--- src/rtl/skylark_pkg.sv ---
// rtl/skylark_pkg.sv - shared types and constants for the unified-memory arbiter
package skylark_pkg;

    typedef enum logic [1:0] {
        ARB_IDLE,
        ARB_ACCESS,
        ARB_WAIT,
        ARB_RESP
    } arb_state_t;

    typedef enum logic {
        OWN_FETCH,
        OWN_DATA
    } owner_t;

    localparam int DEFAULT_MEM_LATENCY = 2;

endpackage

--- src/rtl/mem_wait_counter.sv ---
// rtl/mem_wait_counter.sv - loadable latency down-counter that saturates at zero
module mem_wait_counter #(
    parameter int WIDTH = 2
) (
    input  logic             clk,
    input  logic             reset,
    input  logic             load,
    input  logic             dec,
    input  logic [WIDTH-1:0] load_val,
    output logic             zero
);

    logic [WIDTH-1:0] cnt;

    // Load takes priority; decrement stops at zero so the count never wraps
    always_ff @(posedge clk) begin
        if (reset) begin
            cnt <= '0;
        end else if (load) begin
            cnt <= load_val;
        end else if (dec && (cnt != '0)) begin
            cnt <= cnt - 1'b1;
        end
    end

    assign zero = (cnt == '0);

endmodule

--- src/rtl/mem_arbiter.sv ---
// rtl/mem_arbiter.sv - fetch/data arbiter for the single-port unified memory
module mem_arbiter
    import skylark_pkg::*;
#(
    parameter int MEM_LATENCY = DEFAULT_MEM_LATENCY
) (
    input  logic        clk,
    input  logic        reset,
    input  logic        if_req,
    input  logic [31:0] if_addr,
    output logic [31:0] if_rdata,
    output logic        if_valid,
    output logic        if_stall,
    input  logic        dm_req,
    input  logic        dm_we,
    input  logic [31:0] dm_addr,
    input  logic [31:0] dm_wdata,
    output logic [31:0] dm_rdata,
    output logic        dm_valid,
    output logic        dm_stall,
    output logic        mem_en,
    output logic        mem_we,
    output logic [31:0] mem_addr,
    output logic [31:0] mem_wdata,
    input  logic [31:0] mem_rdata
);

    localparam int CW = $clog2(MEM_LATENCY + 1);
    localparam logic [CW-1:0] CNT_LOAD = CW'(MEM_LATENCY - 1);

    arb_state_t state;
    owner_t     owner;
    owner_t     last_grant;
    logic       we_q;
    logic       cnt_zero;
    logic       grant_data;

    // Data normally wins; fetch wins when data took the previous grant and fetch is waiting
    assign grant_data = dm_req & ~((last_grant == OWN_DATA) & if_req);

    assign if_stall = if_req & ~if_valid;
    assign dm_stall = dm_req & ~dm_valid;

    mem_wait_counter #(
        .WIDTH(CW)
    ) u_wait_counter (
        .clk      (clk),
        .reset    (reset),
        .load     (state == ARB_ACCESS),
        .dec      (state == ARB_WAIT),
        .load_val (CNT_LOAD),
        .zero     (cnt_zero)
    );

    // Arbitration FSM with registered memory strobe, responses and valid pulses
    always_ff @(posedge clk) begin
        if (reset) begin
            state      <= ARB_IDLE;
            owner      <= OWN_FETCH;
            last_grant <= OWN_FETCH;
            we_q       <= 1'b0;
            mem_en     <= 1'b0;
            mem_we     <= 1'b0;
            mem_addr   <= 32'd0;
            mem_wdata  <= 32'd0;
            if_rdata   <= 32'd0;
            dm_rdata   <= 32'd0;
            if_valid   <= 1'b0;
            dm_valid   <= 1'b0;
        end else begin
            mem_en   <= 1'b0;
            mem_we   <= 1'b0;
            if_valid <= 1'b0;
            dm_valid <= 1'b0;
            case (state)
                ARB_IDLE: begin
                    if (if_req || dm_req) begin
                        owner     <= grant_data ? OWN_DATA : OWN_FETCH;
                        we_q      <= grant_data & dm_we;
                        mem_en    <= 1'b1;
                        mem_we    <= grant_data & dm_we;
                        mem_addr  <= grant_data ? dm_addr : if_addr;
                        mem_wdata <= grant_data ? dm_wdata : 32'd0;
                        state     <= ARB_ACCESS;
                    end
                end
                ARB_ACCESS: begin
                    state <= ARB_WAIT;
                end
                ARB_WAIT: begin
                    if (cnt_zero) begin
                        if (owner == OWN_FETCH) begin
                            if_rdata <= mem_rdata;
                            if_valid <= 1'b1;
                        end else begin
                            if (!we_q) begin
                                dm_rdata <= mem_rdata;
                            end
                            dm_valid <= 1'b1;
                        end
                        last_grant <= owner;
                        state      <= ARB_RESP;
                    end
                end
                ARB_RESP: begin
                    state <= ARB_IDLE;
                end
                default: begin
                    state <= ARB_IDLE;
                end
            endcase
        end
    end

endmodule
--- config.mk ---
export PLATFORM = ihp-sg13g2
export DESIGN_NAME = mem_arbiter
export DESIGN_NICKNAME = d
export VERILOG_FILES = /design/src/rtl/skylark_pkg.sv /design/src/rtl/mem_wait_counter.sv /design/src/rtl/mem_arbiter.sv
export SDC_FILE = /design/constraint.sdc
export NUM_CORES = 1
export LEC_CHECK = 0
export BUFFER_PORTS_ARGS = -buffer_cell sg13g2_buf_2
export CAP_MARGIN = 20
export CORE_UTILIZATION = 46
export CTS_CLUSTER_SIZE = 7
export DETAILED_ROUTE_END_ITERATION = 8
export GPL_TIMING_DRIVEN = 0
export HOLD_SLACK_MARGIN = 0.15
export PLACE_DENSITY_LB_ADDON = 0.15
export SLEW_MARGIN = 40
export SYNTH_ARGS = -nofsm -noshare
export SYNTH_HDL_FRONTEND = slang
export SYNTH_HIERARCHICAL = 1
export SYNTH_SLANG_ARGS = --single-unit
--- constraint.sdc ---
create_clock -name clk -period 1 [get_ports clk]
set_input_delay 0.2 -clock clk [delete_from_list [all_inputs] [get_ports clk]]
set_output_delay 0.2 -clock clk [all_outputs]
set_load 0.005 [all_outputs]
After elaboration in Yosys (flattened, before gate mapping)
Cells that the tools add are included.

storage, ports and cells
  memories kept = 0
  register bits = 139
  bits in latches = 0
  memory bits (writable) = 0
  logic and storage cells = 60
  ROM bits = 0
  output and inout bits = 134

operators by class
  muxes and demuxes = 11
  add/sub/neg operators = 1
  equal/unequal tests = 5
  bitwise logic cells = 14
  shift-type cells = 0
  reduce and logical (&&, ||, !) cells = 15
  div/mod/pow operators = 0
  multipliers = 0
  order comparisons = 0

operator list
  kind                                                                   count
  32-bit 2-to-1 mux                                                      2
  1-bit NOT                                                              9
  2-bit one-hot mux with 4 select lines                                  1
  1-bit 2-to-1 mux                                                       6
  2-bit AND reduction                                                    3
  3-bit OR reduction                                                     2
  1-bit bitwise AND                                                      5
  2-bit equality test, second input constant                             2
  2-bit logical NOT                                                      2
  2-bit 2-to-1 mux                                                       2
  2-bit != test, second input constant                                   2
  4-bit AND reduction                                                    1
  2-bit nonzero test                                                     2
  2-bit OR reduction                                                     2
  3-bit AND reduction                                                    1
  2-bit by 1-bit equality test with 1-bit output, second input constant  1
  2-bit by 1-bit subtractor with 2-bit output, second input constant     1
  1-bit logical AND                                                      1
  1-bit logical OR                                                       1

Logic depth before layout (Yosys ltp)
Gate-level depths: netlist (run 1).

  word-level depth = 4
  gate-level depth with buffers = 7

By module
Netlist (run 1), hierarchy kept.

by module, submodules not included
  module            cells an instance  area each (um2)  instances  seq. area each (um2)
  mem_arbiter       662                12258.1          1          6711.5
  mem_wait_counter  13                 195.9            1          98.0

Worst setup path before layout (run 1)
OpenSTA, ideal clock, no wires.

  kind = flip-flop to flip-flop
  start point = reg state[1]
  end point = reg dm_rdata[0]
  data required time = 878 ps
  setup slack = -99 ps
  clock period less this slack = 1099 ps
  setup time = 122 ps
  buffers on the path = 3
  cell stages (with the launch flop) = 7
  arrival time = 977 ps
  path through = dfrbpq_1 > buf_16 > nand3b_1 > buf_4 > nor3_2 > buf_8 > mux2_1

on the way
  word-level cells in the longest chain between the ends = 2

ends and longest elaborated chain
  what                                  RTL line           RTL
  start, declared                       mem_arbiter.sv:31  arb_state_t state;
  start signal, assigned                mem_arbiter.sv:58  state <= ARB_IDLE;
  start signal, assigned                mem_arbiter.sv:84  state <= ARB_ACCESS;
  start signal, assigned                mem_arbiter.sv:88  state <= ARB_WAIT;
  2-bit equality test                   mem_arbiter.sv:75  case (state)
  4-bit AND reduction (no source line)  --
  end signal, assigned                  mem_arbiter.sv:97  dm_rdata <= mem_rdata;
  end, declared                         mem_arbiter.sv:18  output logic [31:0] dm_rdata,

No other way between the ends.
A chain may end at the register's enable or synchronous reset.

Worst setup path in the final report (run 1)
  start point = reg u_wait_counter.cnt[0]
  end point = reg dm_rdata[16]

on the way
  word-level cells in the longest chain between the ends = 2

ends and longest elaborated chain
  what                                  RTL line                RTL
  start, declared                       mem_wait_counter.sv:13  logic [WIDTH-1:0] cnt;
  start signal, assigned                mem_wait_counter.sv:20  cnt <= load_val;
  start signal, assigned                mem_wait_counter.sv:22  cnt <= cnt - 1'b1;
  2-bit logical NOT                     mem_wait_counter.sv:26  assign zero = (cnt == '0);
  named net cnt_zero                    mem_arbiter.sv:35       logic cnt_zero;
  4-bit AND reduction (no source line)  --

The timed path passes the listed nets, and every way through them passes these cells.

==> summary.txt, run 1 <==
Crit path kind = reg -> reg
Pwr/cell area = 826 mW/mm^2
Starting Density = 0.467
Relative slew slack = 0.916
Max-cap viol count = 0
Final setup vio count = 86
Gr usage total = 0.121
Top cell type's share of synthesized area = 0.547
Crit path max fanout = 8
Setup clock skew after layout = 0.00646 ns
Synth area leader = dfrbpq_1
Fraction of the yosys area taken by sequential cells = 0.547
Failing checks = fanout limit, setup timing
Critical Path End Type = flop
Post-route minimum period = 1.11 ns
Worst EP required = 1.24 ns
IO Port Bufs = 265
Final core utilization = 0.793
Max-fanout violation count = 1
Detailed-route wire length = 38200 um
Detailed Place HPWL = 25500 um
Worst slew pin tran = 0.210 ns
Io pins = 267
Root Buffer Master = buf_8
WHS = 0.177 ns
DR WL/cell = 28.5 um
Die H = 200 um
Row cnt = 43
Critical Path AT = 1.36 ns
Metal2 GRT Util = 0.312
Critical path buffers and inverters = 4
Slew Limit Fails = 0
FILL cells = 984
Cell variety after synth = 27
Status = complete, but fails checks
Dominant synthesized flop cell = dfrbpq_1
Final Hold Vio Count = 0
Routed Antenna Nets = 0
Reg clk slew, reported paths = 0.03 ns
Largest net degree at the start of global routing = 17
1st-iter DRT viols = 525
Most frequent cells after synthesis = dfrbpq_1, nor2b_1, inv_1, o21ai_1, a221oi_1
Clock buffer depth = 3
Startpoint Class = flop
ANT cells = 0
Post-Syn Instances = 675
Peak VDD IR = 10700 uV
Initial antenna violation count = 0
CORE AREA = 0.0267 mm^2
Share of layout cells above drive strength 1 = 0.317
Synth Register Bits = 139
Vias in the first global route = 7583
TritonCTS Sinks = 139
Vias = 7384
Post-route cell area = 0.0212 mm^2
Top-count cell post-synth = dfrbpq_1
Area grow syn2layout = 69.9%
RSZ-0062 raised after global routing = true
Full die area = 0.0398 mm^2
Hold Path Class = in -> reg
Setup ws final = -0.112 ns
Global routing's busiest layer = Metal2
Global-route wire length before repair = 54900 um
GRT overflow = 0
Nets = 1463
TritonCTS clock tree = done
Crit-path cells = nor2_2 -> nand3b_1 -> buf_4 -> nor3_2 -> buf_8 -> buf_16 -> buf_16 -> mux2_1
Inserted Clock Buffers = 49
Clock latency on the worst-skew pair = 0.37 ns
GPL Wtd Cong = 0.544
DR DRC count = 0
Area after DPL = 0.0163 mm^2
Fmax = 899 MHz
Metal3 usage = 0.185
Leakage Power = 577 nW
Slowest stage cell, crit path = dfrbpq_2
Final Cycle Share = 1.11
Horiz. Die Dim = 200 um
Metal4 Use GR = 0.00145
H-tree lvl count = 5
Reg-to-reg slack, setup = -0.11 ns
Setup TNS = -4.63 ns
YS warnings = 4
Slowest Stage Delay on Critical Path = 0.19 ns
Tap cells = 0
Synth area leaders = dfrbpq_1, mux2_1, a221oi_1
DRT Pass-1 Iters = 4
Crit-path most repeated cell = buf_16
Drt via density = 5.51
Mapped cell area = 0.0125 mm^2
Average size of a mapped cell = 18.5 um^2
Family with the most delay on the worst path = buffers and inverters
-- sequential cells by signal (all words and copies together) (netlist names) --
signal              flops
mem_we                  1
if_rdata               32
dm_valid                1
last_grant              1
we_q                    1
mem_addr               32
mem_wdata              32
u_wait_counter/cnt      2
mem_en                  1
dm_rdata               32
state                   2
owner                   1
if_valid                1
-- cell type report --
class / instances / area [um^2] / share of cell area
plain buffers: 64 / 1020 / 0.0482
clock buffers: 49 / 1500 / 0.0711
clock inverters: 11 / 59.9 / 0.00283
inverters: 70 / 385 / 0.0182
multi-input cells: 393 / 4600 / 0.218
flip-flops and latches: 139 / 6820 / 0.322
tie cells: 141 / 1020 / 0.0484
repair buffers: 472 / 5740 / 0.271
-- metal layers --
layer | vias up | wire [um]
Metal1 | 3648 | -
Metal2 | 3402 | 20200
Metal3 | 330 | 16000
Metal4 | 4 | 1880
Metal5 | - | 8
-- layout by cell type, fill, tap and decap left out --
cell type      netlist  final
o21ai_1             67     67
tiehi                2    140
nor3_2               2      2
buf_16               1     35
dfrbpq_1           139    134
dlygate4sd3_1        0    102
nor2b_1            101    100
dfrbpq_2             0      5
tielo                1      1
nor2_1              10      7
buf_2               17    291
buf_1               44     77
nand3_1              2      2
a22oi_1              1      1
or2_2                1      1
inv_2                0      2
nor2b_2              0      1
nand2_2              0      1
nand2b_1             2      2
nor3_1               5      5
a21oi_1              3      3
and2_1              33     32
mux2_2               2      2
mux2_1              62     62
buf_4                4      8
buf_8                4     72
nor4_2               0      1
inv_1               70     79
a221oi_1            65     65
nand3b_1             2      2
and2_2               0      1
nand4_1             33     33
nor2_2               0      3
-- per-stage QoR --
step                setup slack (ns)  total power, mW  instances
floorplan                    -0.0899             9.01        813
global placement              -0.285             9.67       1078
detailed placement            -0.523             9.77       1138
CTS                           -0.103             17.1       1316
global route                  -0.161             18.0       1339
finish                        -0.112             17.5       1339
-- worst register-to-register path: cells and delay by family (launching register included) --
kind,cells,stage delay [ns]
DFF,1,0.19
muxes,1,0.15
buffers and inverters,4,0.37
and+or+nand+nor,3,0.28
-- logic make-up after synthesis --
| family | share of synthesized area |
|---|---|
| and+or+nand+nor | 0.146 |
| buffers and inverters | 0.0845 |
| AOI/OAI and AO/OA | 0.128 |
| muxes | 0.0935 |
| other | 0.00175 |
| DFF | 0.547 |
-- what timing repair did --
action,4_1_cts,5_1_grt
resized for setup,121,60
setup buffers,21,26
pin swaps,17,27
hold buffers,102,0
endpoints found under the hold margin,134,0
setup endpoints to repair,128,134
-- worst paths after layout --
check	start	end	cells after the start
max	u_wait_counter/cnt[0]$_SDFFE_PP0P_	dm_rdata[16]$_SDFFE_PP0P_	8
min	dm_addr[15]	mem_addr[15]$_SDFFE_PP0P_	4
max reg2reg	u_wait_counter/cnt[0]$_SDFFE_PP0P_	dm_rdata[16]$_SDFFE_PP0P_	8
min reg2reg	mem_wdata[22]$_SDFFE_PP0P_	mem_wdata[22]$_SDFFE_PP0P_	2
-- power breakdown --
part	internal [mW]	total [mW]	switching [mW]
logic	1.46	2.48	1.03
registers	8.01	8.15	0.132
clock network	4.77	6.85	2.08
No activity file was read; power rests on OpenSTA's default activity.
==> inputs of run 2 (changes only) <==
--- a/config.mk
+++ b/config.mk
@@ -12,7 +12,7 @@
 export DETAILED_ROUTE_END_ITERATION = 8
 export GPL_TIMING_DRIVEN = 0
 export HOLD_SLACK_MARGIN = 0.15
-export PLACE_DENSITY_LB_ADDON = 0.15
+export PLACE_DENSITY = 0.87
 export SLEW_MARGIN = 40
 export SYNTH_ARGS = -nofsm -noshare
 export SYNTH_HDL_FRONTEND = slang
==> run 2 against run 1 <==
  * The run still ends with fanout limit, setup timing unresolved
  * Die area stayed put
  * Sequential power is 0.5% higher
  * Clock skew is 0.0075 ns higher
  * Flip-flop and latch count stayed put
  * Via count is 17% higher
  * Fmax is 7.8% lower
  * Final cell count is 0.75% higher
  * Design area is 1.9% higher
  * Critical path type unchanged
  * Critical endpoint is now mem_addr[26]$_SDFFE_PP0P_
  * Largest power group unchanged
  * Highest routed layer unchanged
==> summary.txt, run 2 (synthesis results as in run 1) <==
Drt via density = 6.41 (+16%)
RSZ-0062 raised after global routing = true
Relative slew slack = 0.882 (-0.0346)
Leakage Power = 598 nW (+3.6%)
Status = complete, but fails checks
Area grow syn2layout = 73.1%
Highest-count cells in the layout ignoring fill and taps = buf_2, tiehi, dfrbpq_1
Failing checks = fanout limit, setup timing
Vias in the first global route = 7886 (+4.0%)
GPL Wtd Cong = 0.558 (+2.6%)
DR WL/cell = 37.4 um (+31%)
Starting Density = 0.467 (unchanged)
Initial antenna violation count = 0 (unchanged)
TritonCTS Sinks = 139 (unchanged)
Reg-to-reg slack, setup = -0.21 ns (-0.09 ns)
Hold Path Depth = 4 (unchanged)
Max-fanout violation count = 1 (unchanged)
Tot Pwr = 18.0 mW (+3.2%)
Dpl ws = -0.518 ns (+0.00493 ns)
Largest net degree at the start of global routing = 17 (unchanged)
1st-iter DRT viols = 1119 (+110%)
Gr usage total = 0.138 (+0.0168)
Detailed-route wire length = 50400 um (+32%)
Hold Path Class = in -> reg
Routed Antenna Nets = 0 (unchanged)
Post-Layout Cell Count = 1349 (+0.75%)
Global-route wire length before repair = 61700 um (+12%)
Peak VDD IR = 9560 uV (-11%)
TritonCTS clock tree = done
Horiz. Die Dim = 200 um (unchanged)
FILL cells = 782 (-21%)
Worst EP required = 1.19 ns (-0.05 ns)
Vias = 8643 (+17%)
Worst Reg-to-Reg Cells = 7 (-1)
CORE AREA = 0.0267 mm^2 (unchanged)
Commonest non-fill, non-tap cell in the layout = buf_2
Post-route minimum period = 1.21 ns (+0.0936 ns)
Setup TNS = -13.88 ns (-9.24 ns)
Critical Path End Type = flop
Crit path kind = reg -> reg
ANT cells = 0 (unchanged)
Setup ws final = -0.206 ns (-0.0936 ns)
Critical Path AT = 1.39 ns (+0.03 ns)
Nets = 1473 (+0.68%)
Final Cycle Share = 1.21 (+0.0936)
Row cnt = 43 (unchanged)
Max-cap viol count = 0 (unchanged)
Die H = 200 um (unchanged)
DRT Pass-1 Iters = 5 (+1)
H-tree lvl count = 5 (unchanged)
GRT overflow = 0 (unchanged)
Reg clk slew, reported paths = 0.03 ns (about the same)
Final setup vio count = 128 (+49%)
Tap cells = 0 (unchanged)
DR DRC count = 0 (unchanged)
Clock latency on the worst-skew pair = 0.37 ns (about the same)
Inserted Clock Buffers = 49 (unchanged)
Pwr/cell area = 836 mW/mm^2 (+1.2%)
Final Hold Vio Count = 0 (unchanged)
Crit path max fanout = 8 (unchanged)
Root Buffer Master = buf_8
Setup clock skew after layout = 0.0140 ns (+0.00754 ns)
Fmax = 829 MHz (-7.8%)
Worst slew pin tran = 0.296 ns (+0.0869 ns)
Clock buffer depth = 3 (unchanged)
Slew Limit Fails = 0 (unchanged)
Cell total after placement = 1138 (unchanged)
Startpoint Class = flop
Share of layout cells above drive strength 1 = 0.314 (-0.00384)
Detailed Place HPWL = 25700 um (+0.78%)
Full die area = 0.0398 mm^2 (unchanged)
Io pins = 267 (unchanged)
Sequential Area = 0.00682 mm^2 (about the same)
Multi-input gate area = 0.00460 mm^2 (about the same)
IO Port Bufs = 265 (unchanged)
[run 2: critical path: stages, from the launching register on]
cell      delay (ns)
dfrbpq_2        0.23
buf_2           0.10
nor2_2          0.07
nand2b_1        0.11
buf_8           0.13
buf_16          0.09
buf_16          0.08
a221oi_1        0.22
[run 2: path summary, 6_finish.rpt]
path,from,to
min reg2reg,mem_wdata[26]$_SDFFE_PP0P_,mem_wdata[26]$_SDFFE_PP0P_
max reg2reg,state[1]$_SDFFE_PP0P_,mem_addr[26]$_SDFFE_PP0P_
min,dm_addr[17],mem_addr[17]$_SDFFE_PP0P_
max,state[1]$_SDFFE_PP0P_,mem_addr[26]$_SDFFE_PP0P_
[run 2: where the power goes]
group,switching [mW],total (mW),internal (mW)
sequential,0.179,8.19,8.01
combinational,1.27,2.85,1.58
clock,2.22,6.99,4.77
[run 2: stage by stage]
step           area [um^2]   util  hold slack (ns)
2_1_floorplan        13500      -            0.256
3_3_place_gp         15900  0.595            0.287
3_5_place_dp         16300  0.612            0.291
4_1_cts              20400  0.765            0.152
5_1_grt              21600  0.808            0.170
6_report             21600  0.808            0.212
[run 2: timing repair]
action,4_1_cts,5_1_grt
hold buffers,100,1
endpoints found under the hold margin,134,1
cloned,0,0
resized for setup,108,91
pin swaps,10,44
endpoints found under the setup margin,127,131
setup buffers,15,40
[run 2: area by class of cell]
cell class / instances / area share
Buffer: 65 / 0.0528
Clock buffer: 49 / 0.0698
Clock inverter: 11 / 0.00278
Inverter: 70 / 0.0180
Multi-Input combinational cell: 393 / 0.213
Sequential cell: 139 / 0.316
Tie cell: 141 / 0.0475
Timing Repair Buffer: 481 / 0.280
[run 2: metal layers]
layer / routed length [um] / GRT usage
Metal5: 235 / 0
Metal4: 7440 / 0.0199
Metal3: 20200 / 0.200
Metal2: 22600 / 0.350
==> inputs of run 3 (changes only) <==
--- a/config.mk
+++ b/config.mk
@@ -12,7 +12,7 @@
 export DETAILED_ROUTE_END_ITERATION = 8
 export GPL_TIMING_DRIVEN = 0
 export HOLD_SLACK_MARGIN = 0.15
-export PLACE_DENSITY = 0.87
+export PLACE_DENSITY = 0.78
 export SLEW_MARGIN = 40
 export SYNTH_ARGS = -nofsm -noshare
 export SYNTH_HDL_FRONTEND = slang
==> run 3 against run 2 <==
  * The flow still finishes with violations (fanout limit, setup timing)
  * Register-to-register slack got worse by 0.03 ns
  * Final cell count fell by 0.59%
  * Utilization rose by 0.075 points
  * Die area did not move
  * Via count fell by 3.2%
  * Critical path depth rose by 1
  * Sequential power barely moved
  * Design area barely moved
  * Non-clock buffer count fell by 8
  * Clock skew fell by 0.0073 ns
  * Clock power barely moved
  * First-iteration DRC count rose by 1.1%
==> summary.txt, run 3 (synthesis results as in run 1) <==
Io pins = 267 (unchanged)
Crit path max fanout = 8 (unchanged)
1st-iter DRT viols = 1131 (+1.1%)
WL Metal3 = 19000 um (-6.0%)
Crit path kind = reg -> reg
Post-route minimum period = 1.24 ns (+0.0325 ns)
Setup ws final = -0.239 ns (-0.0325 ns)
Dpl ws = -0.551 ns (-0.0330 ns)
Detailed Place HPWL = 25900 um (+0.91%)
GRT overflow = 0 (unchanged)
Peak VDD IR = 12600 uV (+32%)
TritonCTS Sinks = 139 (unchanged)
Vias = 8366 (-3.2%)
Worst EP required = 1.20 ns (about the same)
IO Port Bufs = 265 (unchanged)
DR DRC count = 0 (unchanged)
Tap cells = 0 (unchanged)
FILL cells = 850 (+8.7%)
Multi-input gate area = 0.00460 mm^2 (+0.16%)
Pwr/cell area = 835 mW/mm^2 (-0.17%)
CORE AREA = 0.0267 mm^2 (unchanged)
Row cnt = 43 (unchanged)
Status = complete, but fails checks
Final core utilization = 0.809 (about the same)
Detailed-route wire length = 48300 um (-4.2%)
Area grow syn2layout = 73.3% (about the same)
DR WL/cell = 36.0 um (-3.6%)
Commonest non-fill, non-tap cell in the layout = buf_2
Root Buffer Master = buf_8
Final setup vio count = 128 (unchanged)
Failing checks = fanout limit, setup timing
Routed Antenna Nets = 0 (unchanged)
Clock latency on the worst-skew pair = 0.37 ns (about the same)
Final Cycle Share = 1.24 (+0.0325)
Slew Limit Fails = 0 (unchanged)
Worst slew pin tran = 0.281 ns (-0.0152 ns)
Initial antenna violation count = 0 (unchanged)
Horiz. Die Dim = 200 um (unchanged)
Global-route wire length before repair = 62200 um (+0.79%)
Gr usage total = 0.141 (+0.00244)
Slowest stage cell, crit path = a221oi_1
Sequential Area = 0.00682 mm^2 (about the same)
DRT Pass-1 Iters = 5 (unchanged)
Die H = 200 um (unchanged)
Slowest Stage Delay on Critical Path = 0.21 ns (-0.02 ns)
Nets = 1465 (-0.54%)
DR WL Metal4 = 6600 um (-11%)
Startpoint Class = flop
Fmax = 807 MHz (-2.6%)
Inserted Clock Buffers = 49 (unchanged)
H-tree lvl count = 5 (unchanged)
Max-fanout violation count = 1 (unchanged)
RSZ-0062 raised after global routing = true
Largest net degree at the start of global routing = 17 (unchanged)
Share of layout cells above drive strength 1 = 0.318 (+0.00411)
Critical Path End Type = flop
Final Hold Vio Count = 0 (unchanged)
GPL Wtd Cong = 0.566 (+1.4%)
Highest-count cells in the layout ignoring fill and taps = buf_2, tiehi, dfrbpq_1
Starting Density = 0.467 (unchanged)
Hold Path Class = in -> reg
Max-cap viol count = 0 (unchanged)
Vias in the first global route = 7762 (-1.6%)
Leakage Power = 583 nW (-2.5%)
Metal2 wire length = 22600 um (+0.13%)
Critical Path AT = 1.43 ns (+0.04 ns)
ANT cells = 0 (unchanged)
Reg clk slew, reported paths = 0.03 ns (about the same)
Clock buffer depth = 3 (unchanged)
Setup clock skew after layout = 0.00674 ns (-0.00725 ns)
Drt via density = 6.24 (-2.6%)
Full die area = 0.0398 mm^2 (unchanged)
Relative slew slack = 0.888 (+0.00605)
Crit-path cells = buf_2 -> nor2_2 -> nand2b_1 -> buf_8 -> buf_16 -> buf_16 -> buf_2 -> a221oi_1
TritonCTS clock tree = done
## run 3: repair_timing
action | 4_1_cts | 5_1_grt
endpoints found under the setup margin | 128 | 129
hold buffers | 106 | 0
pin swaps | 32 | 41
setup buffers | 21 | 25
hold endpoints to repair | 134 | 0
gates resized for setup | 142 | 61
## run 3: layout make-up
class / instances / area share
plain buffers: 62 / 0.0503
clock buffers: 49 / 0.0697
clock inverters: 11 / 0.00277
inverters: 70 / 0.0178
multi-input cells: 393 / 0.213
flip-flops and latches: 139 / 0.316
tie cells: 141 / 0.0474
repair buffers: 476 / 0.283
## run 3: path summary, 6_finish.rpt
| kind | start | end | slack [ns] | cells past startpoint |
|---|---|---|---|---|
| max | state[1]$_SDFFE_PP0P_ | mem_addr[12]$_SDFFE_PP0P_ | -0.24 | 8 |
| min | dm_addr[1] | mem_addr[1]$_SDFFE_PP0P_ | 0.20 | 4 |
| max reg2reg | state[1]$_SDFFE_PP0P_ | mem_addr[12]$_SDFFE_PP0P_ | -0.24 | 8 |
| min reg2reg | mem_wdata[27]$_SDFFE_PP0P_ | mem_wdata[27]$_SDFFE_PP0P_ | 0.30 | 2 |
## run 3: metrics by stage
stage	TNS [ns]	hold WS [ns]	instance area (um^2)	cells	power, mW
global placement	-19.93	0.288	15900	1078	9.65
detailed placement	-46.07	0.289	16300	1138	9.77
finish	-11.70	0.196	21600	1341	18.0
CTS	-5.04	0.150	21000	1321	17.4
floorplan	-2.72	0.256	13500	813	9.01
global route	-19.29	0.177	21600	1341	18.4
## run 3: where the power goes
part / switching [mW] / internal, mW / total, mW
Combinational: 1.23 / 1.63 / 2.86
Sequential: 0.167 / 8.01 / 8.18
Clock: 2.21 / 4.77 / 6.98
## run 3: layer usage
| layer | vias up | part of all wire | global-route usage |
|---|---|---|---|
| Metal5 | - | 0.0032 | 0 |
| Metal3 | 848 | 0.39 | 0.197 |
| Metal1 | 3651 | - | - |
| Metal2 | 3821 | 0.47 | 0.370 |
| Metal4 | 46 | 0.14 | 0.0154 |
## run 3: critical path: cells and delay by family (launching register included)
kind	cells	cell delay, ns
buf+inv	5	0.45
compound gates	1	0.21
flops	1	0.20
simple gates	2	0.19
